## config.mk

```make
export PLATFORM = ihp-sg13g2
export DESIGN_NAME = fir_result_reader
export DESIGN_NICKNAME = d
export VERILOG_FILES = /design/src/rtl/fir_rd_pkg.sv /design/src/rtl/fir_rd_fifo.sv /design/src/rtl/fir_result_reader.sv
export SDC_FILE = /design/constraint.sdc
export NUM_CORES = 1
export LEC_CHECK = 0
export BUFFER_PORTS_ARGS = -buffer_cell sg13g2_buf_2
export CAP_MARGIN = 20
export CORE_ASPECT_RATIO = 1.2
export CORE_MARGIN = 25
export CORE_UTILIZATION = 35
export DETAILED_ROUTE_END_ITERATION = 8
export PLACE_DENSITY = 0.58
export SKIP_LAST_GASP = 1
export SYNTH_ARGS = -nofsm -noshare
export SYNTH_HDL_FRONTEND = slang
export SYNTH_SLANG_ARGS = --single-unit
```

## constraint.sdc

```tcl
create_clock -name clk -period 4.45 [get_ports clk]
set_clock_uncertainty 0.2 [all_clocks]
set_input_delay 0.89 -clock clk [delete_from_list [all_inputs] [get_ports clk]]
set_output_delay 0.89 -clock clk [all_outputs]
set_load 0.005 [all_outputs]
```

## src/rtl/fir_rd_pkg.sv

```systemverilog
// Shared types and constants for the FIR result reader (FSM states, byte width,
// default sizing) plus the byte parity helper.
package fir_rd_pkg;

  localparam int BYTE_W     = 8;
  localparam int DEF_DATA_W = 16;
  localparam int DEF_DEPTH  = 4;

  typedef enum logic [1:0] {
    IDLE    = 2'd0,
    SEND_HI = 2'd1,
    SEND_LO = 2'd2
  } fir_rd_state_e;

  function automatic logic even_parity(input logic [BYTE_W-1:0] b);
    return ^b;
  endfunction

endpackage

```

## src/rtl/fir_rd_fifo.sv

```systemverilog
// Sample FIFO for the FIR result reader. A push into a full FIFO is accepted only
// when a pop happens on the same edge; flags are registered.
module fir_rd_fifo
  import fir_rd_pkg::*;
#(
  parameter int DATA_W = DEF_DATA_W,
  parameter int DEPTH  = DEF_DEPTH
) (
  input  logic                     clk,
  input  logic                     rst_n,
  input  logic                     push,
  input  logic                     pop,
  input  logic [DATA_W-1:0]        wdata,
  output logic [DATA_W-1:0]        head,
  output logic [DATA_W-1:0]        next_head,
  output logic                     full,
  output logic                     empty,
  output logic [$clog2(DEPTH):0]   count
);

  localparam int PTR_W = $clog2(DEPTH);
  localparam int CNT_W = PTR_W + 1;
  localparam logic [CNT_W-1:0] CNT_ONE   = {{(CNT_W-1){1'b0}}, 1'b1};
  localparam logic [CNT_W-1:0] CNT_DEPTH = CNT_W'(DEPTH);
  localparam logic [PTR_W-1:0] PTR_ONE   = {{(PTR_W-1){1'b0}}, 1'b1};

  logic [DATA_W-1:0] mem_q [DEPTH];
  logic [DATA_W-1:0] mem_d [DEPTH];
  logic [PTR_W-1:0]  wr_ptr_q, wr_ptr_d, rd_ptr_q, rd_ptr_d, rd_nxt_s;
  logic [CNT_W-1:0]  count_q, count_d;
  logic              full_q, full_d, empty_q, empty_d;
  logic              wr_en_s, rd_en_s;

  always_comb begin
    wr_en_s  = push & (~full_q | pop);
    rd_en_s  = pop & ~empty_q;
    rd_nxt_s = rd_ptr_q + PTR_ONE;
    mem_d    = mem_q;
    if (wr_en_s) begin
      mem_d[wr_ptr_q] = wdata;
      wr_ptr_d        = wr_ptr_q + PTR_ONE;
    end else begin
      wr_ptr_d = wr_ptr_q;
    end
    if (rd_en_s) begin
      rd_ptr_d = rd_nxt_s;
    end else begin
      rd_ptr_d = rd_ptr_q;
    end
    if (wr_en_s && !rd_en_s) begin
      count_d = count_q + CNT_ONE;
    end else if (!wr_en_s && rd_en_s) begin
      count_d = count_q - CNT_ONE;
    end else begin
      count_d = count_q;
    end
    full_d  = (count_d == CNT_DEPTH);
    empty_d = (count_d == {CNT_W{1'b0}});
  end

  always_ff @(posedge clk or negedge rst_n) begin
    if (!rst_n) begin
      for (int i = 0; i < DEPTH; i++) begin
        mem_q[i] <= {DATA_W{1'b0}};
      end
      wr_ptr_q <= {PTR_W{1'b0}};
      rd_ptr_q <= {PTR_W{1'b0}};
      count_q  <= {CNT_W{1'b0}};
      full_q   <= 1'b0;
      empty_q  <= 1'b1;
    end else begin
      mem_q    <= mem_d;
      wr_ptr_q <= wr_ptr_d;
      rd_ptr_q <= rd_ptr_d;
      count_q  <= count_d;
      full_q   <= full_d;
      empty_q  <= empty_d;
    end
  end

  // With one entry left, the word following the head can only be this cycle's push.
  assign next_head = (count_q > CNT_ONE) ? mem_q[rd_nxt_s] : wdata;
  assign head      = mem_q[rd_ptr_q];
  assign full      = full_q;
  assign empty     = empty_q;
  assign count     = count_q;

endmodule

```

## src/rtl/fir_result_reader.sv

```systemverilog
// Drains 16-bit FIR results as high/low byte pairs over a valid/ack handshake.
// Optional byte parity register is built when FIR_RD_PARITY_EN is defined.
module fir_result_reader
  import fir_rd_pkg::*;
#(
  parameter int DATA_W = DEF_DATA_W,
  parameter int DEPTH  = DEF_DEPTH
) (
  input  logic              clk,
  input  logic              rst_n,
  input  logic [DATA_W-1:0] y_dat,
  input  logic              y_lz,
  output logic [BYTE_W-1:0] byte_out,
  output logic              byte_valid,
  input  logic              byte_ack,
  output logic              byte_hi,
  output logic              byte_par,
  input  logic              ovf_clr,
  output logic              fifo_full,
  output logic              fifo_empty,
  output logic              overflow
);

  localparam int CNT_W = $clog2(DEPTH) + 1;
  localparam logic [CNT_W-1:0] CNT_ONE = {{(CNT_W-1){1'b0}}, 1'b1};

  fir_rd_state_e     state_q, state_d;
  logic [BYTE_W-1:0] byte_q, byte_d;
  logic              valid_q, valid_d, hi_q, hi_d, ovf_q, ovf_d;
  logic              pop_s, ovf_set_s, more_s;
  logic [DATA_W-1:0] head_s, next_head_s, sel_word_s;
  logic [CNT_W-1:0]  count_s;

  fir_rd_fifo #(.DATA_W(DATA_W), .DEPTH(DEPTH)) u_fifo (
    .clk       (clk),
    .rst_n     (rst_n),
    .push      (y_lz),
    .pop       (pop_s),
    .wdata     (y_dat),
    .head      (head_s),
    .next_head (next_head_s),
    .full      (fifo_full),
    .empty     (fifo_empty),
    .count     (count_s)
  );

  always_comb begin
    pop_s      = valid_q & byte_ack & (state_q == SEND_LO);
    ovf_set_s  = y_lz & fifo_full & ~pop_s;
    more_s     = (count_s > CNT_ONE) | y_lz;
    sel_word_s = (state_q == SEND_LO) ? next_head_s : head_s;
    state_d    = state_q;
    byte_d     = byte_q;
    valid_d    = valid_q;
    hi_d       = hi_q;
    case (state_q)
      IDLE: begin
        if (!fifo_empty) begin
          byte_d  = sel_word_s[DATA_W-1 -: BYTE_W];
          valid_d = 1'b1;
          hi_d    = 1'b1;
          state_d = SEND_HI;
        end else begin
          state_d = IDLE;
        end
      end
      SEND_HI: begin
        if (byte_ack) begin
          byte_d  = sel_word_s[BYTE_W-1:0];
          hi_d    = 1'b0;
          state_d = SEND_LO;
        end else begin
          state_d = SEND_HI;
        end
      end
      SEND_LO: begin
        if (byte_ack && more_s) begin
          byte_d  = sel_word_s[DATA_W-1 -: BYTE_W];
          hi_d    = 1'b1;
          state_d = SEND_HI;
        end else if (byte_ack) begin
          valid_d = 1'b0;
          state_d = IDLE;
        end else begin
          state_d = SEND_LO;
        end
      end
      default: begin
        valid_d = 1'b0;
        hi_d    = 1'b0;
        state_d = IDLE;
      end
    endcase
    // A drop and a clear on the same edge leave the flag set.
    if (ovf_set_s) begin
      ovf_d = 1'b1;
    end else if (ovf_clr) begin
      ovf_d = 1'b0;
    end else begin
      ovf_d = ovf_q;
    end
  end

  always_ff @(posedge clk or negedge rst_n) begin
    if (!rst_n) begin
      state_q <= IDLE;
      byte_q  <= {BYTE_W{1'b0}};
      valid_q <= 1'b0;
      hi_q    <= 1'b0;
      ovf_q   <= 1'b0;
    end else begin
      state_q <= state_d;
      byte_q  <= byte_d;
      valid_q <= valid_d;
      hi_q    <= hi_d;
      ovf_q   <= ovf_d;
    end
  end

`ifdef FIR_RD_PARITY_EN
  logic par_q, par_d;

  always_comb begin
    par_d = even_parity(byte_d);
  end

  always_ff @(posedge clk or negedge rst_n) begin
    if (!rst_n) begin
      par_q <= 1'b0;
    end else begin
      par_q <= par_d;
    end
  end

  assign byte_par = par_q;
`else
  assign byte_par = 1'b0;
`endif

  assign byte_out   = byte_q;
  assign byte_valid = valid_q;
  assign byte_hi    = hi_q;
  assign overflow   = ovf_q;

endmodule

```

=== After elaboration in Yosys (flattened, before gate mapping) ===
Cells that the tools add are included.

* Add/subtract/negate cells: 4
* Order comparisons: 5
* Equality and inequality tests: 8
* Mux-type cells: 30
* Bitwise operators: 15
* Reduce and logical (&&, ||, !) cells: 13

{| class="wikitable"
|+ Operators by type and width
! kind !! count
|-
| 2-to-1 mux 16 bit || 7
|-
| binary-select mux 16 bit (select 2 bit) || 2
|-
| bitwise mux 64 bit || 1
|-
| demux 16 bit (select 2 bit) || 1
|-
| 2-to-1 mux 8 bit || 3
|-
| case mux 8 bit (3 select lines) || 1
|-
| >= comparator 3 bit (second input constant) || 3
|-
| NOT 2 -> 3 bit || 3
|-
| != test 2 bit (second input constant) || 4
|-
| AND reduction 4 bit || 2
|-
| 2-to-1 mux 1 bit || 7
|-
| bitwise AND 1 bit || 6
|-
| 2-to-1 mux 2 bit || 3
|-
| 2-to-1 mux 3 bit || 2
|-
| case mux 1 bit (3 select lines) || 2
|-
| case mux 2 bit (3 select lines) || 1
|-
| adder 2 x 1 -> 2 bit (second input constant) || 2
|-
| logical AND 1 bit || 4
|-
| NOT 1 bit || 4
|-
| adder 3 x 1 -> 3 bit (second input constant) || 1
|-
| equality test 3 bit (second input constant) || 1
|-
| greater-than comparator 3 x 1 -> 1 bit (second input constant) || 1
|-
| zero test 3 bit || 1
|-
| < comparator 3 x 1 -> 1 bit (second input constant) || 1
|-
| 10 further kinds || 12
|}

* Flip-flop bits (word level): 86
* Input bits: 21
* Output and inout bits: 14
* Word-level logic and storage cells: 89

=== Logic depth before layout (Yosys ltp) ===
Gate-level depths: netlist (run 1).

* Word-level depth: 9
* Mapped depth: 9

=== Modules after synthesis ===
A second synthesis (run 1) with hierarchy kept.

* Cell total of the unflattened synthesis: 332
* Area, all modules: 8395.2 µm²

{| class="wikitable"
|+ Modules (own cells, without submodules)
! module !! instances !! cells an instance !! area an instance (µm²)
|-
| fir_rd_fifo || 1 || 239 || 6854.8
|-
| fir_result_reader || 1 || 93 || 1540.4
|}

=== Least setup slack after synthesis (run 1) ===
OpenSTA, ideal clock, no wires.

* Kind: input-to-reg
* Start point: input port byte_ack
* End point: register u_fifo.mem_q[40] (netlist name)
* Arrival: 1.807 ns
* Data required time: 4.128 ns
* Path slack: 2.321 ns
* Cell stages on the path: 9
* Path buffers: 4
* Cell sequence: buf_8 -> nand3b_1 -> o21ai_1 -> buf_4 -> nand3_1 -> nor2_2 -> buf_8 -> buf_16 -> mux2_1

* Cells in the longest elaborated chain, start to end: 4

{| class="wikitable"
|+ Ends and longest elaborated chain
! what !! RTL line !! RTL
|-
| start, declared || fir_result_reader.sv:15 || <nowiki>input logic byte_ack,</nowiki>
|-
| bitwise AND 1 bit (2 in a row) || fir_result_reader.sv:48 || <nowiki>pop_s = valid_q & byte_ack & (state_q == SEND_LO);</nowiki>
|-
| bitwise OR 1 bit || fir_rd_fifo.sv:35 || <nowiki>wr_en_s = push & (~full_q | pop);</nowiki>
|-
| bitwise AND 1 bit || fir_rd_fifo.sv:35 ||
|-
| end signal, assigned by index || fir_rd_fifo.sv:64 || <nowiki>mem_q[i] <= {DATA_W{1'b0}};</nowiki>
|-
| end signal, assigned || fir_rd_fifo.sv:72 || <nowiki>mem_q <= mem_d;</nowiki>
|-
| end, declared || fir_rd_fifo.sv:27 || <nowiki>logic [DATA_W-1:0] mem_q [DEPTH];</nowiki>
|}

Every way passes these cells.
A chain may end at the register's enable or synchronous reset.

=== Worst setup path in the final report (run 1) ===
* Start point: input port byte_ack
* End point: register u_fifo.mem_q[19] (netlist name)

The elaborated chain is that of the path after synthesis.

==> reports/results.ini, run 1 <==
[outcome]
status = complete, but fails checks
failed_checks = max-fanout violations

[worst_setup_path]
worstPathCellList = buf_2, nand3b_1, o21ai_1, nand4_1, buf_1, mux2_1
critPathMaxStageDelay_ps = 340
r2r_start = u_fifo.rd_ptr_q[0]
r2r_end = byte_out[7]
crit_fanout = 8
worst_setup_path_end_kind = flop
crit_arrival_ps = 2260
ff2ff_setup_slack_ps = 2510
crit_family = simple AND/OR/NAND/NOR gates
ff2ff_path_depth = 7
slowest_stage = nand4_1
start_kind = input port
critPathRequiredTime_ps = 4430
crit_type = input port to flop
crit_path_start = byte_ack
worst-path-buf-inv = 2

[floorplan]
tap_cells = 0
initial_core_util_pct = 35.7
core_area_sq_um = 23300
die_h_um = 219
dieArea_sq_um = 41700
num_rows = 44
io_pins = 35
die_w_um = 191

[clock_network]
htreeDepth = 4
clock_path_buffers = 2
cts-root-buf = buf_8
cts_inserted_buffers = 17
cts_sinks = 86
clk_latency_ps = 300
cts_tree = built
path_clk_slew_ps = 30
ctsResizeCount = 0
cts_setup_buffers = 0
cts.hold.buffers_added = 0

[min_path]
hp-start = byte_out[4]
hold_end = byte_out[4]
min_path_type = flop to flop
hold_depth = 2

[global_route]
grt_overflow = 0
grt_pass1_wl_um = 23100
grt_usage_pct = 4.95
antenna_found_initial = 0
grt_max_degree = 17
first_global_vias = 3288

[sta]
setup_violations = 0
rsz0062_at_grt = no
period_needed_ps = 2280
slew_viol_final = 0
fin_setup_tns_ps = 0
drv_fanout = 1
worst_slew_pin_slew_ps = 428
hold_viol_final = 0
finalCritPeriodShare_pct = 51.2
slew_headroom_pct = 82.9
timing.fmax_mhz = 439

[place]
dpl.hpwl_um = 11000
gp_congestion = 0.484
portBuffers = 33
placed_area_sq_um = 8440

[logic_synthesis]
seq_area_frac_synth_pct = 50.7
synth.distinct_cells = 33
synth_warnings = 1
synth_cells = 368
synth_top_area_cell = dfrbpq_1
netlist_area_sq_um = 8320
yosysMostFrequentCell = dfrbpq_1
synth_area_leaders = dfrbpq_1 (51%), mux2_1 (17%), mux4_1 (9.2%)
syn-num-nets = 389
syn_avg_cell_area_sq_um = 22.6
synth_common_cells = dfrbpq_1 (86), mux2_1 (78), mux4_1 (20), a21oi_1 (17), inv_1 (15)
yosys_most_used_dff = dfrbpq_1
synth_top_area_share_pct = 50.7
ys_ff_latch = 86

[power_and_ir_drop]
intPower_uw = 2810
p_per_area_nw_per_um2 = 403
power_frac_comb_pct = 30.8
pwr-share-seq_pct = 47.9
p_switching_uw = 913
pwr-share-clk_pct = 21.3
swShare_pct = 24.6
ir_drop_mv = 6.68
p_leak_uw = 0.940

[final_layout]
drive_above_1_share_pct = 12.4
syn_to_final_growth_pct = 11.1
final_area_sq_um = 9240
nets = 449
antenna_cells = 0
num-fill-cells = 1409
fin_util_pct = 39.6

[routing]
wire_per_inst_um = 34.1
num_vias = 3016
wl_um = 14900
drtIter0Drc = 131
ant_nets = 0
drcViolationCount = 0
first_pass_iters = 4
via_per_inst = 6.92

[run]
max_cap_viol_count = 0

[cells by family (layout without fill, tap and decap cells)]
group / count (synthesis) / count (layout) / synth area share (%)
multiplexers: 98 / 98 / 26.2
flip-flops: 86 / 86 / 50.7
AND/OR/NAND/NOR: 76 / 76 / 8.66
AO/OA/AOI/OAI: 50 / 50 / 6.19
buffers and inverters: 49 / 117 / 6.83
XOR/XNOR: 8 / 8 / 1.40
other: 1 / 1 / 0.0873
[worst reg2reg max path: stages, from the launching register on]
cell	delay, ps
dfrbpq_1	260
buf_1	220
buf_1	250
buf_1	320
mux4_1	310
nor2_1	80
nor4_1	70
a21o_1	110
[worst max path at each step]
stage,cells after the start,slack (ps),endpoint
CTS,6,2170,u_fifo.mem_q[17]
floorplan,9,2320,u_fifo.mem_q[40]
global route,6,2060,u_fifo.mem_q[17]
detailed placement,7,1870,u_fifo.mem_q[45]
global placement,6,1890,u_fifo.mem_q[21]
finish,6,2170,u_fifo.mem_q[19]
[registers in the layout, indices dropped and copies added, names as in the netlist, 2 cells and up]
signal / flops
u_fifo.mem_q: 64
byte_out: 8
u_fifo.count: 3
state_q: 2
u_fifo.rd_ptr_q: 2
u_fifo.wr_ptr_q: 2
[final cells by class]
| class | instances | area [sq um] | share of cell area, % |
|---|---|---|---|
| Timing Repair Buffer | 75 | 604 | 6.54 |
| Clock inverter | 10 | 54.4 | 0.589 |
| Tie cell | 1 | 7.26 | 0.0786 |
| Clock buffer | 17 | 749 | 8.11 |
| Inverter | 15 | 81.6 | 0.884 |
| Multi-Input combinational cell | 232 | 3530 | 38.2 |
| Sequential cell | 86 | 4210 | 45.6 |
[power by group through the flow]
| stage | combinational, uW | sequential [uW] | clock [uW] |
|---|---|---|---|
| 6_report | 1140 | 1780 | 793 |
| 5_1_grt | 1250 | 1820 | 835 |
| 4_1_cts | 1150 | 1790 | 808 |
| 3_5_place_dp | 1150 | 1790 | 0 |
| 3_3_place_gp | 1140 | 1780 | 0 |
| 2_1_floorplan | 1010 | 1710 | 0 |
[through the flow]
| stage | std cells | hold slack [ps] | setup WS [ps] | total power (uW) |
|---|---|---|---|---|
| 2_1_floorplan | 368 | 76.6 | 2320 | 2710 |
| 3_3_place_gp | 409 | 78.8 | 1890 | 2920 |
| 3_5_place_dp | 409 | 85.7 | 1870 | 2940 |
| 4_1_cts | 436 | 95.1 | 2170 | 3750 |
| 5_1_grt | 436 | 115 | 2060 | 3910 |
| 6_report | 436 | 88.5 | 2170 | 3720 |
[per-layer routing]
layer	wire [um]	GRT usage, %	part of all wire (%)	up-vias
Metal3	6870	7.85	46	23
Metal4	165	0	1.1	0
Metal5	0	0	0	-
Metal2	7820	12.4	53	1445
Metal1	-	-	-	1548
[layout by cell type (no fill, tap or decap)]
cell      count
a21o_1        7
a21oi_1      17
a221oi_1      4
a22oi_1       8
and2_1        3
buf_1        42
buf_16       16
buf_2        33
buf_8         1
dfrbpq_1     86
inv_1        25
mux2_1       78
mux4_1       20
nand2_1       4
nand2_2       1
nand2b_1      8
nand3_1      14
nand3b_1      2
nand4_1       8
nor2_1       11
nor2_2        2
nor2b_1       6
nor2b_2       1
nor3_1        1
nor4_1        4
o21ai_1      14
or2_1         6
or3_1         4
or4_1         1
tielo         1
xnor2_1       7
xor2_1        1
Note: power is estimated with default switching activity, not from simulation.
==> run 2, diff against run 1 <==
==> constraint.sdc (replaced) <==
create_clock -name clk -period 2.4 [get_ports clk]
set_clock_uncertainty 0.2 [all_clocks]
set_input_delay 0.48 -clock clk [delete_from_list [all_inputs] [get_ports clk]]
set_output_delay 0.48 -clock clk [all_outputs]
set_load 0.005 [all_outputs]
==> reports/results.ini, run 2 (synthesis gave the netlist of run 1 again) <==
[global_route]
first_global_vias = 3258
antenna_found_initial = 0
grt_overflow = 0
grt_usage_pct = 4.88
grt_pass1_wl_um = 23000
grt_max_degree = 17

[power_and_ir_drop]
p_leak_uw = 0.940
p_per_area_nw_per_um2 = 745
ir_drop_mv = 8.20

[worst_setup_path]
slowest_stage = o21ai_1
worst-path-buf-inv = 3
crit_type = input port to flop
ff2ff_path_depth = 7
crit_fanout = 8
critPathMaxStageDelay_ps = 250
r2r_end = u_fifo.mem_q[63]
worst_setup_path_end_kind = flop
crit_family = buffers and inverters
ff2ff_setup_slack_ps = 630
crit_arrival_ps = 1770
r2r_start = state_q[1]
cp_common_cell = buf_1
critPathRequiredTime_ps = 2380
start_kind = input port
worstPathCellList = buf_2, nand3b_1, o21ai_1, buf_1, nand2_2, or3_1, buf_1, mux2_1

[floorplan]
core_area_sq_um = 23300
num_rows = 44
tap_cells = 0
io_pins = 35
die_w_um = 191
die_h_um = 219
initial_core_util_pct = 35.7
dieArea_sq_um = 41700

[sta]
worst_slew_pin_slew_ps = 383
slew_viol_final = 0
period_needed_ps = 1790
slew_headroom_pct = 84.7
setup_violations = 0
hold_viol_final = 0
timing.fmax_mhz = 558
fin_setup_tns_ps = 0
drv_fanout = 1
finalCritPeriodShare_pct = 74.7
rsz0062_at_grt = no
whs_ps = 89.3

[final_layout]
nets = 453
final_cell_mix = dfrbpq_1 (86), mux2_1 (78), buf_1 (41), buf_2 (37), inv_1 (25)
regMostFlops = u_fifo.mem_q
final_area_sq_um = 9290
fin_util_pct = 39.9
final_common_cell = dfrbpq_1
syn_to_final_growth_pct = 11.7
antenna_cells = 0
largest_reg_flops = 64
drive_above_1_share_pct = 13.4

[min_path]
hold_end = byte_out[4]
hold_depth = 2
hp-start = byte_out[4]
min_path_type = flop to flop

[clock_network]
cts.hold.buffers_added = 0
cts_setup_buffers = 0
cts_tree = built
cts_sinks = 86
clk_latency_ps = 300
path_clk_slew_ps = 30
htreeDepth = 4
cts_inserted_buffers = 17
ctsResizeCount = 0
cts-root-buf = buf_8
clock_path_buffers = 2

[routing]
wl_metal3_um = 6720
wl_metal2_um = 7960
drcViolationCount = 0
wl_metal4_um = 62
via_per_inst = 6.90
wire_per_inst_um = 33.5
first_pass_iters = 4
wl_um = 14700
drtIter0Drc = 129
ant_nets = 0
num_vias = 3034

[place]
dpl.hpwl_um = 11200
gp_congestion = 0.486
placed_area_sq_um = 8490
portBuffers = 33

[run]
max_cap_viol_count = 0

[outcome]
failed_checks = max-fanout violations
status = complete, but fails checks

-- run 2: cell type report --
| cell class | instances | area (sq um) |
|---|---|---|
| fillers | 1408 | 14000 |
| flip-flops and latches | 86 | 4210 |
| multi-input cells | 232 | 3530 |
| clock buffers | 17 | 749 |
| repair buffers | 79 | 657 |
| inverters | 15 | 81.6 |
| clock inverters | 10 | 54.4 |
| tie cells | 1 | 7.26 |
-- run 2: how the worst max path moves through the flow --
stage,startpoint,endpoint,slack [ps],cells after the start
2_1_floorplan,byte_ack,u_fifo.mem_q[40],680,9
3_3_place_gp,byte_ack,u_fifo.mem_q[57],350,8
3_5_place_dp,byte_ack,u_fifo.mem_q[21],330,6
4_1_cts,byte_ack,u_fifo.mem_q[21],630,6
5_1_grt,state_q[1],u_fifo.mem_q[25],450,5
6_report,byte_ack,u_fifo.mem_q[63],610,8
-- run 2: report_power, final --
part	total (uW)	internal, uW	switching (uW)
Clock	1470	1010	461
Sequential	3300	2950	352
Combinational	2150	1260	891
Total	6930	5220	1700
-- run 2: metal layers --
metal   GRT usage (%)  vias to the layer above  share of wire (%)
Metal5              0                        -                  0
Metal4              0                        0               0.42
Metal3           7.74                       23                 46
Metal2           12.2                     1450                 54
Metal1              -                     1561                  -
-- run 2: metrics by stage --
step                cells  total power, uW  setup WS (ps)
detailed placement    413             5480            327
global placement      413             5440            347
global route          440             7260            451
finish                440             6930            608
floorplan             368             5030            681
CTS                   440             6970            631
-- run 2: worst min-delay path: cells and delay by family (launching register included) --
| family | cells | cell delay, ps |
|---|---|---|
| flops | 1 | 180 |
| compound gates | 1 | 50 |
| buf+inv | 1 | 30 |
==> run 3, diff against run 2 <==
--- a/config.mk
+++ b/config.mk
@@ -11,7 +11,7 @@
 export CORE_MARGIN = 25
 export CORE_UTILIZATION = 35
 export DETAILED_ROUTE_END_ITERATION = 8
-export PLACE_DENSITY = 0.58
+export PLACE_DENSITY = 0.6
 export SKIP_LAST_GASP = 1
 export SYNTH_ARGS = -nofsm -noshare
 export SYNTH_HDL_FRONTEND = slang
==> constraint.sdc (replaced) <==
create_clock -name clk -period 1.55 [get_ports clk]
set_clock_uncertainty 0.2 [all_clocks]
set_input_delay 0.31 -clock clk [delete_from_list [all_inputs] [get_ports clk]]
set_output_delay 0.31 -clock clk [all_outputs]
set_load 0.005 [all_outputs]
==> reports/results.ini, run 3 (synthesis gave the netlist of run 1 again) <==
[worst_setup_path]
ff2ff_path_depth = 7
crit_type = flop to flop
crit_path_start = state_q[0]
crit_family = buffers and inverters
ff2ff_setup_slack_ps = 100
r2r_end = u_fifo.mem_q[1]
cp.depth = 7
crit_end = u_fifo.mem_q[1]
crit_arrival_ps = 1430
start_kind = flop
worst_setup_path_end_kind = flop
cp_common_cell = buf_1
crit_fanout = 4
critPathMaxStageDelay_ps = 200
worstPathCellList = nand3b_1, o21ai_1, buf_2, nand4_1, buf_1, buf_1, mux2_1
r2r_start = state_q[0]
critPathRequiredTime_ps = 1530
slowest_stage = dfrbpq_1
worst-path-buf-inv = 3

[routing]
wl_um = 15100
via_per_inst = 6.77
drtIter0Drc = 133
wl_metal3_um = 6650
drcViolationCount = 0
num_vias = 3207
wl_metal4_um = 295
ant_nets = 0
wl_metal2_um = 8150
wire_per_inst_um = 31.9
first_pass_iters = 4

[floorplan]
tap_cells = 0
die_h_um = 219
dieArea_sq_um = 41700
num_rows = 44
initial_core_util_pct = 35.7
die_w_um = 191
core_area_sq_um = 23300
io_pins = 35

[sta]
rsz0062_at_grt = yes
timing.fmax_mhz = 690
finalCritPeriodShare_pct = 93.5
slew_headroom_pct = 90.6
hold_viol_final = 0
worst_slack_ps = 101
fin_setup_tns_ps = 0
whs_ps = 27.0
period_needed_ps = 1450
worst_slew_pin_slew_ps = 236
setup_violations = 0
drv_fanout = 1
slew_viol_final = 0

[global_route]
grt_max_degree = 17
first_global_vias = 3338
grt_pass1_wl_um = 23300
grt_overflow = 0
antenna_found_initial = 0
grt_usage_pct = 4.98

[clock_network]
path_clk_slew_ps = 30
clk_latency_ps = 300
clock_path_buffers = 2
cts_inserted_buffers = 17
cts_tree = built
cts_sinks = 86
cts-root-buf = buf_8
htreeDepth = 4

[final_layout]
regArea_sq_um = 4210
final_common_cell = dfrbpq_1
multi_input_area_sq_um = 3530
syn_to_final_growth_pct = 16.8
nets = 487
num-fill-cells = 1364
largest_reg_flops = 64
fin_util_pct = 41.7
final_cell_mix = dfrbpq_1 (86), mux2_1 (78), buf_1 (50), buf_2 (46), inv_1 (25)
regMostFlops = u_fifo.mem_q
layoutNonFillerInstCount = 474
drive_above_1_share_pct = 17.5
antenna_cells = 0

[run]
max_cap_viol_count = 0

[outcome]
status = complete, but fails checks
failed_checks = max-fanout violations

[place]
dpl.hpwl_um = 11600
gp_congestion = 0.487
dp.cells = 443
dp_slack_ps = -72.9
portBuffers = 33

[power_and_ir_drop]
p_per_area_nw_per_um2 = 1130
p_leak_uw = 0.924
ir_drop_mv = 10.1

[min_path]
min_path_type = input port to flop

==> run 3: metal layers <==
| layer | vias to the layer above | part of all wire [%] | track usage [%] |
|---|---|---|---|
| Metal1 | 1635 | - | - |
| Metal3 | 60 | 44 | 7.82 |
| Metal2 | 1512 | 54 | 12.6 |
| Metal4 | 0 | 2.0 | 0 |
| Metal5 | - | 0 | 0 |
==> run 3: area by class of cell <==
class	count	share of cell area [%]
Clock buffer	17	7.71
Clock inverter	10	0.560
Inverter	15	0.840
Multi-Input combinational cell	232	36.3
Sequential cell	86	43.4
Tie cell	1	0.0747
Timing Repair Buffer	113	11.1
==> run 3: worst min-delay path by stage <==
stage,start,end,cells after the start
2_1_floorplan,overflow,overflow,2
3_3_place_gp,overflow,overflow,2
3_5_place_dp,byte_out[4],byte_out[4],2
4_1_cts,y_dat[6],u_fifo.mem_q[54],2
5_1_grt,y_dat[6],u_fifo.mem_q[6],2
6_report,y_dat[6],u_fifo.mem_q[6],2
==> run 3: where the power goes <==
| part | internal, uW | switching, uW |
|---|---|---|
| clock network | 1560 | 706 |
| registers | 4560 | 538 |
| logic | 2180 | 1460 |
==> run 3: worst register-to-register path, stage by stage, from the launching register on <==
cell and delay [ps]:
dfrbpq_1 200, nand3b_1 130, o21ai_1 170, buf_2 140
nand4_1 130, buf_1 100, buf_1 110, mux2_1 150
==> run 3: metrics by stage <==
step	cell area, sq um	total power, uW
after floorplan	8320	7790
after CTS	9690	11100
final	9720	11000
after global placement	8870	8680
after global routing	9720	11500
after detailed placement	8870	8740
==> run 3: timing repair <==
action / 4_1_cts / 5_1_grt
resized for setup: 0 / 3
endpoints found under the setup margin: 0 / 16
hold buffers: 1 / 0
hold endpoints to repair: 1 / 0
setup buffers: 0 / 3
